--- src/rtl/arm_pkg.sv ---
// ARM-subset constants, control bundle and decode helpers.
// Shared by the decode stage and its register file.
package arm_pkg;

  localparam logic [1:0] MODE_DP  = 2'b00;
  localparam logic [1:0] MODE_MEM = 2'b01;
  localparam logic [1:0] MODE_BR  = 2'b10;

  localparam logic [3:0] CMD_NOP = 4'b0000;
  localparam logic [3:0] CMD_MOV = 4'b0001;
  localparam logic [3:0] CMD_MVN = 4'b1001;
  localparam logic [3:0] CMD_ADD = 4'b0010;
  localparam logic [3:0] CMD_ADC = 4'b0011;
  localparam logic [3:0] CMD_SUB = 4'b0100;
  localparam logic [3:0] CMD_SBC = 4'b0101;
  localparam logic [3:0] CMD_AND = 4'b0110;
  localparam logic [3:0] CMD_ORR = 4'b0111;
  localparam logic [3:0] CMD_EOR = 4'b1000;

  localparam logic [3:0] OP_AND = 4'b0000;
  localparam logic [3:0] OP_EOR = 4'b0001;
  localparam logic [3:0] OP_SUB = 4'b0010;
  localparam logic [3:0] OP_ADD = 4'b0100;
  localparam logic [3:0] OP_ADC = 4'b0101;
  localparam logic [3:0] OP_SBC = 4'b0110;
  localparam logic [3:0] OP_TST = 4'b1000;
  localparam logic [3:0] OP_CMP = 4'b1010;
  localparam logic [3:0] OP_ORR = 4'b1100;
  localparam logic [3:0] OP_MOV = 4'b1101;
  localparam logic [3:0] OP_MVN = 4'b1111;

  localparam logic [3:0] COND_EQ = 4'b0000;
  localparam logic [3:0] COND_NE = 4'b0001;
  localparam logic [3:0] COND_CS = 4'b0010;
  localparam logic [3:0] COND_CC = 4'b0011;
  localparam logic [3:0] COND_MI = 4'b0100;
  localparam logic [3:0] COND_PL = 4'b0101;
  localparam logic [3:0] COND_VS = 4'b0110;
  localparam logic [3:0] COND_VC = 4'b0111;
  localparam logic [3:0] COND_HI = 4'b1000;
  localparam logic [3:0] COND_LS = 4'b1001;
  localparam logic [3:0] COND_GE = 4'b1010;
  localparam logic [3:0] COND_LT = 4'b1011;
  localparam logic [3:0] COND_GT = 4'b1100;
  localparam logic [3:0] COND_LE = 4'b1101;
  localparam logic [3:0] COND_AL = 4'b1110;

  localparam int SR_N = 3;
  localparam int SR_Z = 2;
  localparam int SR_C = 1;
  localparam int SR_V = 0;

  typedef struct packed {
    logic       wb_en;
    logic       mem_r_en;
    logic       mem_w_en;
    logic       b;
    logic       s;
    logic [3:0] exe_cmd;
  } ctrl_t;

  function automatic ctrl_t decode_ctrl(
    input logic [31:0] instr
  );
    ctrl_t c;
    c = '0;
    unique case (instr[27:26])
      MODE_DP: begin
        c.s = instr[20];
        case (instr[24:21])
          OP_MOV: c.exe_cmd = CMD_MOV;
          OP_MVN: c.exe_cmd = CMD_MVN;
          OP_ADD: c.exe_cmd = CMD_ADD;
          OP_ADC: c.exe_cmd = CMD_ADC;
          OP_SUB: c.exe_cmd = CMD_SUB;
          OP_SBC: c.exe_cmd = CMD_SBC;
          OP_AND: c.exe_cmd = CMD_AND;
          OP_ORR: c.exe_cmd = CMD_ORR;
          OP_EOR: c.exe_cmd = CMD_EOR;
          OP_CMP: c.exe_cmd = CMD_SUB;
          OP_TST: c.exe_cmd = CMD_AND;
          default: c.exe_cmd = CMD_NOP;
        endcase
        // compares only set flags
        c.wb_en = (c.exe_cmd != CMD_NOP) &&
                  (instr[24:21] != OP_CMP) &&
                  (instr[24:21] != OP_TST);
      end
      MODE_MEM: begin
        c.exe_cmd  = CMD_ADD;
        c.mem_r_en = instr[20];
        c.wb_en    = instr[20];
        c.mem_w_en = !instr[20];
      end
      MODE_BR: c.b = 1'b1;
      default: c = '0;
    endcase
    return c;
  endfunction

  function automatic logic cond_pass(
    input logic [3:0] cond,
    input logic [3:0] sr
  );
    logic n, z, c, v, p;
    n = sr[SR_N];
    z = sr[SR_Z];
    c = sr[SR_C];
    v = sr[SR_V];
    case (cond)
      COND_EQ: p = z;
      COND_NE: p = !z;
      COND_CS: p = c;
      COND_CC: p = !c;
      COND_MI: p = n;
      COND_PL: p = !n;
      COND_VS: p = v;
      COND_VC: p = !v;
      COND_HI: p = c && !z;
      COND_LS: p = !c || z;
      COND_GE: p = (n == v);
      COND_LT: p = (n != v);
      COND_GT: p = !z && (n == v);
      COND_LE: p = z || (n != v);
      COND_AL: p = 1'b1;
      default: p = 1'b0;
    endcase
    return p;
  endfunction

endpackage

--- src/rtl/reg_file_bp.sv ---
// GPR file: sync write, async read, sync reset pattern.
// ID_WB_BYPASS_EN makes reads write-first for wb_dest.
module reg_file_bp
  import arm_pkg::*;
#(
  parameter int DATA_W      = 32,
  parameter int REG_AW      = 4,
  parameter int NUM_REGS    = 15,
  parameter int RF_INIT_IDX = 1
) (
  input  logic              clk,
  input  logic              rst,
  input  logic              we,
  input  logic [REG_AW-1:0] waddr,
  input  logic [DATA_W-1:0] wdata,
  input  logic [REG_AW-1:0] raddr1,
  input  logic [REG_AW-1:0] raddr2,
  output logic [DATA_W-1:0] rdata1,
  output logic [DATA_W-1:0] rdata2
);

  localparam logic [REG_AW:0] NR =
    (REG_AW+1)'(NUM_REGS);

  logic [DATA_W-1:0] mem_q [NUM_REGS];
  logic [DATA_W-1:0] mem_d [NUM_REGS];

  logic w_ok, r1_ok, r2_ok;

  always_comb begin
    w_ok  = {1'b0, waddr}  < NR;
    r1_ok = {1'b0, raddr1} < NR;
    r2_ok = {1'b0, raddr2} < NR;
    mem_d = mem_q;
    if (we && w_ok) mem_d[waddr] = wdata;
  end

  always_comb begin
    rdata1 = '0;
    rdata2 = '0;
    if (r1_ok) rdata1 = mem_q[raddr1];
    if (r2_ok) rdata2 = mem_q[raddr2];
`ifdef ID_WB_BYPASS_EN
    if (we && w_ok && raddr1 == waddr)
      rdata1 = wdata;
    if (we && w_ok && raddr2 == waddr)
      rdata2 = wdata;
`endif
  end

  always_ff @(posedge clk) begin
    if (rst) begin
      for (int i = 0; i < NUM_REGS; i++)
        mem_q[i] <= (RF_INIT_IDX != 0) ?
                    DATA_W'(i) : '0;
    end else begin
      mem_q <= mem_d;
    end
  end

endmodule

--- src/rtl/id_stage_pipe.sv ---
// Decode stage: RF read, cond check, RAW hazard, ID/EX reg.
// Macro ID_WB_BYPASS_EN: write-first RF, no wb hazard term.
module id_stage_pipe
  import arm_pkg::*;
#(
  parameter int DATA_W      = 32,
  parameter int REG_AW      = 4,
  parameter int NUM_REGS    = 15,
  parameter int RF_INIT_IDX = 1
) (
  input  logic              clk,
  input  logic              rst,
  input  logic [31:0]       instr_in,
  input  logic [DATA_W-1:0] pc_in,
  input  logic              in_valid,
  input  logic              freeze,
  input  logic              flush,
  input  logic [3:0]        sr,
  input  logic              wb_en_in,
  input  logic [REG_AW-1:0] wb_dest,
  input  logic [DATA_W-1:0] wb_value,
  input  logic              ex_wb_en,
  input  logic [REG_AW-1:0] ex_dest,
  input  logic              mem_wb_en,
  input  logic [REG_AW-1:0] mem_dest,
  output logic              hazard_stall,
  output logic              id_valid,
  output logic              wb_en,
  output logic              mem_r_en,
  output logic              mem_w_en,
  output logic              b,
  output logic              s,
  output logic [3:0]        exe_cmd,
  output logic [DATA_W-1:0] val_rn,
  output logic [DATA_W-1:0] val_rm,
  output logic              imm,
  output logic [11:0]       shift_operand,
  output logic [23:0]       signed_imm_24,
  output logic [REG_AW-1:0] dest,
  output logic [REG_AW-1:0] src1,
  output logic [REG_AW-1:0] src2,
  output logic              use_src1,
  output logic              use_src2,
  output logic [DATA_W-1:0] pc_out
);

  typedef struct packed {
    logic              id_valid;
    ctrl_t             ctrl;
    logic [DATA_W-1:0] val_rn;
    logic [DATA_W-1:0] val_rm;
    logic              imm;
    logic [11:0]       shift_operand;
    logic [23:0]       signed_imm_24;
    logic [REG_AW-1:0] dest;
    logic [REG_AW-1:0] src1;
    logic [REG_AW-1:0] src2;
    logic              use_src1;
    logic              use_src2;
    logic [DATA_W-1:0] pc;
  } id_ex_t;

  id_ex_t id_ex_q, id_ex_d;
  id_ex_t dec_c, bub_c;

  ctrl_t             ctrl_c;
  logic [1:0]        mode_c;
  logic              cond_ok;
  logic              is_str, is_mov;
  logic [REG_AW-1:0] src1_c, src2_c;
  logic              use1_c, use2_c;
  logic              hit1, hit2;
  logic [DATA_W-1:0] rn_c, rm_c;

  reg_file_bp #(
    .DATA_W      (DATA_W),
    .REG_AW      (REG_AW),
    .NUM_REGS    (NUM_REGS),
    .RF_INIT_IDX (RF_INIT_IDX)
  ) u_rf (
    .clk    (clk),
    .rst    (rst),
    .we     (wb_en_in),
    .waddr  (wb_dest),
    .wdata  (wb_value),
    .raddr1 (src1_c),
    .raddr2 (src2_c),
    .rdata1 (rn_c),
    .rdata2 (rm_c)
  );

  always_comb begin
    mode_c  = instr_in[27:26];
    ctrl_c  = decode_ctrl(instr_in);
    cond_ok = cond_pass(instr_in[31:28], sr);
    is_str  = (mode_c == MODE_MEM) && !instr_in[20];
    is_mov  = (mode_c == MODE_DP) &&
              ((instr_in[24:21] == OP_MOV) ||
               (instr_in[24:21] == OP_MVN));
    src1_c  = REG_AW'(instr_in[19:16]);
    src2_c  = is_str ? REG_AW'(instr_in[15:12])
                     : REG_AW'(instr_in[3:0]);
    use1_c  = !(is_mov || (mode_c == MODE_BR));
    use2_c  = ((mode_c == MODE_DP) && !instr_in[25])
              || is_str;
  end

  always_comb begin
    hit1 = (ex_wb_en  && src1_c == ex_dest) ||
           (mem_wb_en && src1_c == mem_dest);
    hit2 = (ex_wb_en  && src2_c == ex_dest) ||
           (mem_wb_en && src2_c == mem_dest);
`ifndef ID_WB_BYPASS_EN
    // pre-write read: the wb value is not yet visible
    hit1 = hit1 || (wb_en_in && src1_c == wb_dest);
    hit2 = hit2 || (wb_en_in && src2_c == wb_dest);
`endif
    hazard_stall = in_valid &&
                   ((use1_c && hit1) || (use2_c && hit2));
  end

  always_comb begin
    dec_c               = '0;
    dec_c.id_valid      = 1'b1;
    dec_c.ctrl          = ctrl_c;
    dec_c.val_rn        = rn_c;
    dec_c.val_rm        = rm_c;
    dec_c.imm           = instr_in[25];
    dec_c.shift_operand = instr_in[11:0];
    dec_c.signed_imm_24 = instr_in[23:0];
    dec_c.dest          = REG_AW'(instr_in[15:12]);
    dec_c.src1          = src1_c;
    dec_c.src2          = src2_c;
    dec_c.use_src1      = use1_c;
    dec_c.use_src2      = use2_c;
    dec_c.pc            = pc_in;

    // bubble keeps the datapath fields, kills controls
    bub_c          = dec_c;
    bub_c.id_valid = 1'b0;
    bub_c.ctrl     = '0;

    id_ex_d = id_ex_q;
    if (flush)
      id_ex_d = bub_c;
    else if (freeze)
      id_ex_d = id_ex_q;
    else if (!in_valid || hazard_stall || !cond_ok)
      id_ex_d = bub_c;
    else
      id_ex_d = dec_c;
  end

  always_ff @(posedge clk) begin
    if (rst) id_ex_q <= '0;
    else     id_ex_q <= id_ex_d;
  end

  assign id_valid      = id_ex_q.id_valid;
  assign wb_en         = id_ex_q.ctrl.wb_en;
  assign mem_r_en      = id_ex_q.ctrl.mem_r_en;
  assign mem_w_en      = id_ex_q.ctrl.mem_w_en;
  assign b             = id_ex_q.ctrl.b;
  assign s             = id_ex_q.ctrl.s;
  assign exe_cmd       = id_ex_q.ctrl.exe_cmd;
  assign val_rn        = id_ex_q.val_rn;
  assign val_rm        = id_ex_q.val_rm;
  assign imm           = id_ex_q.imm;
  assign shift_operand = id_ex_q.shift_operand;
  assign signed_imm_24 = id_ex_q.signed_imm_24;
  assign dest          = id_ex_q.dest;
  assign src1          = id_ex_q.src1;
  assign src2          = id_ex_q.src2;
  assign use_src1      = id_ex_q.use_src1;
  assign use_src2      = id_ex_q.use_src2;
  assign pc_out        = id_ex_q.pc;

endmodule
--- config.mk ---
export PLATFORM = asap7
export DESIGN_NAME = id_stage_pipe
export DESIGN_NICKNAME = d
export VERILOG_FILES = /design/src/rtl/arm_pkg.sv /design/src/rtl/reg_file_bp.sv /design/src/rtl/id_stage_pipe.sv
export SDC_FILE = /design/constraint.sdc
export NUM_CORES = 2
export LEC_CHECK = 0
export BUFFER_PORTS_ARGS = -buffer_cell BUFx3_ASAP7_75t_R
export CAP_MARGIN = 10
export CORE_MARGIN = 2
export CORE_UTILIZATION = 30
export CORNER = WC
export DETAILED_ROUTE_END_ITERATION = 7
export GPL_TIMING_DRIVEN = 0
export PLACE_DENSITY = 0.51
export SLEW_MARGIN = 20
export SYNTH_ARGS = -nofsm -noshare
export SYNTH_HDL_FRONTEND = slang
export SYNTH_HIERARCHICAL = 1
export SYNTH_MINIMUM_KEEP_SIZE = 0
export SYNTH_SLANG_ARGS = --single-unit
export TNS_END_PERCENT = 1
--- constraint.sdc ---
# times in ps, capacitances in fF
create_clock -name clk -period 685 [get_ports clk]
set_clock_uncertainty 10 [all_clocks]
set_input_delay 68.5 -clock clk [delete_from_list [all_inputs] [get_ports clk]]
set_output_delay 68.5 -clock clk [all_outputs]
set_load 1 [all_outputs]
; Word-level counts from Yosys, hierarchy flattened
; Memory sizes are Yosys's and may differ from the RTL's.
; Index checks and enable logic that the tools add are counted.
[totals]
n_memories = 1
mem_bits_ro = 64
reg_bits = 637
output_inout_bits = 158
in_bits = 120
wordCells = 138
[mem_list]
columns = memory, depth, word_bits, rd, rd_clocked_by_memory_dff, write_ports, line_no
row1 = (no name shown), 16, 4, 1, 0, 0, arm_pkg.sv:70  ; case (instr[24:21])
[op_classes]
n_lt_le_gt_ge = 7
n_eq_ne = 29
bitwise = 3
mux = 22
reduce_logical = 43
[ops]
columns = op, n
row1 = $bwmux 480, 1
row2 = $mux 147, 2
row3 = $bmux 32 s4, 2
row4 = $mux 32, 7
row5 = $mux 157, 1
row6 = $demux 32 s4, 1
row7 = $eq 4x4->1 const B, 9
row8 = $eq 4x4->1, 6
row9 = $logic_and 1x1->1, 18
row10 = $eq 4x3->1 const B, 4
row11 = $ge 5x5->1 const B, 3
row12 = $not 4->5, 3
row13 = $pmux 1 s15, 1
row14 = $logic_or 1x1->1, 12
row15 = $lt 4x4->1 const B, 3
row16 = $logic_not 1->1, 9
row17 = $eq 4x2->1 const B, 2
row18 = $mux 4, 2
row19 = $ne 4x4->1 const B, 2
row20 = $pmux 4 s2, 1
row21 = $lt 5x1->1 const B, 1
row22 = $eq 4x1->1 const B, 1
row23 = $logic_not 4->1, 1
row24 = $reduce_bool 4->1, 1
row25 = 10 further kinds, 11

; Longest topological paths before layout
[depth]
word_depth = 15
ltp_mapped = 15
depth_no_buf = 9

; By module
; Netlist, hierarchy kept.
[modules_own_cells]
columns = module, seq_area_each_um2, cells_each, n_inst, area_per_inst_um2
row1 = reg_file_bp, 139.968, 3909, 1, 471.371
row2 = id_stage_pipe, 39.949, 900, 1, 105.268

; Least setup slack after synthesis
; OpenSTA, ideal clock, no wires.
[synth_timing]
kind = input -> register
from = input instr_in[27]
to = register id_ex_q (netlist bit val_rm[0])
required_ps = 666.5
arrival_time_ps = 612.9
stages = 14
slack_ps = 53.6
path_buffers = 6
setup_ps = 8.5
path_cell_list = BUFx2 OA31x2 OR2x2 BUFx3 BUFx3 BUFx3 BUFx3 NAND2x1 OA211x2 OR3x1 AO211x2 AO21x1 OA211x2 BUFx2
[synth_rtl]
columns = element, line_no
row1 = start: declaration, id_stage_pipe.sv:13  ; input logic [31:0] instr_in,
row2 = end signal: assignment, id_stage_pipe.sv:156  ; else id_ex_q <= id_ex_d;
row3 = end: declaration, id_stage_pipe.sv:63  ; id_ex_t id_ex_q, id_ex_d;

==> impl_metrics.env <==
export IMPL_swShare_pct=26.6
export IMPL_ys_ff_latch=617
export IMPL_gr_total_overflow=0
export IMPL_async_flop_share_pct=0
export IMPL_grt_pass1_wl_um=30300
export IMPL_rsz0062_at_grt="false"
export IMPL_status="finished, final reports clean"
export IMPL_clock_root_buffer="BUFx16f"
export IMPL_max_stage_delay_ps=67
export IMPL_grt_max_degree=23
export IMPL_critical_path_class="in2reg"
export IMPL_fin_setup_tns_ps=0
export IMPL_synth_area_leaders="DFFHQNx1 (31%), OA211x2 (21%), NAND2x1 (14%), BUFx2 (9.2%), BUFx3 (3.7%)"
export IMPL_initial_core_util_pct=30.3
export IMPL_clockPowerShare_pct=38.9
export IMPL_fmax_mhz=1480
export IMPL_p_int_mw=1.65
export IMPL_crit_family="buffers and inverters"
export IMPL_drtAntennaViolNets=0
export IMPL_cp_depth=16
export IMPL_dp_slack_ps=-108
export IMPL_port_buffers=275
export IMPL_tightest_slew_ps=161
export IMPL_whs_ps=14.5
export IMPL_cts_tree="built"
export IMPL_arrival_ps=762
export IMPL_finalHoldViolations=0
export IMPL_mappedNetlistArea_um2=577
export IMPL_track_usage_pct=11.6
export IMPL_synth_top_area_share_pct=31.2
export IMPL_hold_depth=3
export IMPL_routed_via_density=8.59
export IMPL_synth_most_common_cell="OA211x2"
export IMPL_drv_slew=0
export IMPL_die_w_um=47.8
export IMPL_die_h_um=47.8
export IMPL_synthTopCellsByCount="OA211x2 (1034), NAND2x1 (945), BUFx2 (728), DFFHQNx1 (617), INVx1 (450)"
export IMPL_slew_headroom_pct=49.6
export IMPL_p_switching_mw=0.602
export IMPL_grt_pass1_vias=38500
export IMPL_ff2ff_path_depth=7
export IMPL_p_comb_share_pct=21.3
export IMPL_synth_cells=4809
export IMPL_maxCapViolCount=0
export IMPL_power_density_mw_per_mm2=3570
export IMPL_io_pin_count=278
export IMPL_wl_m3_um=10200
export IMPL_fin_total_pwr_mw=2.26
export IMPL_place_area_um2=612
export IMPL_cts_buffers=38
export IMPL_drtPass1Iterations=4
export IMPL_wl_m4_um=3230
export IMPL_postSynthAreaPerCell_um2=0.120
export IMPL_cts_buffer_depth=3
export IMPL_area_growth_pct=10.1
export IMPL_setup_viol=0
export IMPL_clock_sinks=617
export IMPL_dp_hpwl_um=18300
export IMPL_min_path_type="in2reg"
export IMPL_detail_route_wl_per_cell_um=4.19
export IMPL_drive_above_1_share_pct=54.2
export IMPL_vias=47700
export IMPL_leakage_nw=9170
export IMPL_ys_flop_type="DFFHQNx1"
export IMPL_core_area_mm2=0.00190
export IMPL_min_period_ps=677
export IMPL_nNetsFinal=5247
export IMPL_design_area_um2=635
export IMPL_seq_area_frac_synth_pct=31.2
export IMPL_yosysUniqueCellTypes=43
export IMPL_syn_num_nets=4929
export IMPL_htreeDepth=2
export IMPL_die_area_mm2=0.00229
export IMPL_post_route_drc_count=0
export IMPL_critPathCaptureType="flop"
export IMPL_setup_slack_ps=8.09
export IMPL_n_antenna_cell=0
export IMPL_rows=161
export IMPL_cp_required_ps=770
export IMPL_fin_crit_sh_pct=98.8
export IMPL_drt_iter0_markers=1371
export IMPL_cpMaxStageDelayCell="BUFx3"
export IMPL_yosys_area_top_type="DFFHQNx1"
export IMPL_worst_setup_path_start_kind="input pin"
export IMPL_p_seq_share_pct=39.8
export IMPL_crit_fanout=10
export IMPL_wl_m2_um=8870
export IMPL_path_clk_slew_ps=23
export IMPL_critPathBufInv=9
export IMPL_gp_congestion=0.662
export IMPL_clkLatencyLatePin_ps=125
export IMPL_fill_cells=9119
export IMPL_yosysWarnings=33
export IMPL_vdd_ir_drop_max_uv=2060
export IMPL_path_common_cell="BUFx2"
export IMPL_wl_um=23300
export IMPL_cts_setup_buffers=0
export IMPL_crit_chain="BUFx3, INVx2, BUFx6f, OA31x2, OR2x2, BUFx2, BUFx2, INVx1, AND2x2, BUFx2, BUFx3, OA21x2, AO211x2, AO21x1, OA211x2, BUFx2"
-- layout by cell type (no fill, tap or decap), types with 3 or more instances in the layout --
cell type and instances:
OAI21x1 4, OR2x2 35, OR3x1 74, BUFx24 40, BUFx4f 19, DFFHQNx1 617, BUFx6f 64, OA211x2 1034
XOR2x2 4, INVx1 450, AND3x1 71, AND4x1 5, BUFx10 7, BUFx3 518, OR5x1 8, BUFx12f 8
OA31x2 69, INVx3 4, XNOR2x2 14, BUFx2 738, NOR2x1 7, AO211x2 64, OA21x2 137, AO21x1 149
BUFx16f 5, AND5x1 3, INVx5 3, NOR3x1 5, AO32x1 7, INVx2 3, OR4x1 8, AND2x2 10
AO31x2 5, NAND2x1 945, AND4x2 3
-- final timing paths --
path	start	endpoint	slack [ps]
worst max register to register	u_rf/mem_q[126]$_SDFFE_PP0P_	val_rm[30]$_SDFFE_PP0P_	239
worst max-delay path	instr_in[26]	val_rm[0]$_SDFFE_PP0P_	8
worst min-delay path	wb_value[3]	u_rf/mem_q[131]$_SDFFE_PP1P_	14
worst min register to register	mem_w_en$_SDFFE_PP0N_	mem_w_en$_SDFFE_PP0N_	92
-- repair_timing --
item,in CTS,in global routing
gates resized for setup,0,1
endpoints found under the hold margin,3,0
endpoints found under the setup margin,0,1
hold buffers,3,0
-- layer usage --
metal | track usage, % | vias to the layer above | share of wire (%)
M1 | - | 16500 | -
M2 | 26.3 | 27100 | 38
M3 | 21.9 | 3759 | 44
M4 | 5.58 | 396 | 14
M5 | 3.05 | 11 | 4.0
M6 | 0 | 2 | 0.030
M7 | 0 | - | 0
-- metrics by stage --
stage	cells	util (%)
3_5_place_dp	5487	32.2
5_1_grt	5560	33.4
6_report	5560	33.4
3_3_place_gp	5487	32.2
2_1_floorplan	4809	-
4_1_cts	5560	33.4
-- sequential cells by signal (all words and copies together), names as in the netlist --
register and cells:
id_valid 1, val_rm 32, use_src2 1, imm 1
mem_r_en 1, u_rf/mem_q 480, signed_imm_24 13, shift_operand 11
exe_cmd 4, b 1, mem_w_en 1, wb_en 1
use_src1 1, val_rn 32, src2 4, s 1
pc_out 32
-- power groups by stage --
stage	clock network, mW	logic (mW)	registers (mW)
2_1_floorplan	0	0.325	0.924
3_3_place_gp	0	0.472	0.927
3_5_place_dp	0	0.473	0.927
4_1_cts	0.884	0.474	0.900
5_1_grt	0.910	0.494	0.901
6_report	0.881	0.482	0.900
-- layout make-up --
cell class | count | area [um^2] | share of cell area (%)
Sequential cell | 617 | 180 | 28.3
Inverter | 455 | 20.0 | 3.16
Clock inverter | 7 | 0.656 | 0.103
Tap cell | 403 | 11.8 | 1.85
Clock buffer | 63 | 21.5 | 3.38
Timing Repair Buffer | 278 | 24.3 | 3.82
Multi-Input combinational cell | 2679 | 289 | 45.6
Buffer | 1058 | 87.6 | 13.8
-- logic make-up (layout without fill, tap and decap cells) --
group                     count (synthesis)  count (layout)  share of synthesized area (%)
buffers and inverters                  1513            1861                           18.7
AOI/OAI and AO/OA                      1479            1479                           31.5
and+or+nand+nor                        1182            1182                           18.2
xor gates and xnor gates                 18              18                          0.501
DFF                                     617             617                           31.2
-- worst register-to-register path: stages, from the launching register on --
cell	delay [ps]
DFFHQNx1	105
NAND2x1	22
OA211x2	56
OR3x1	62
AO211x2	58
AO21x1	41
OA211x2	52
BUFx2	30
Power figures use the tool's default switching activity.
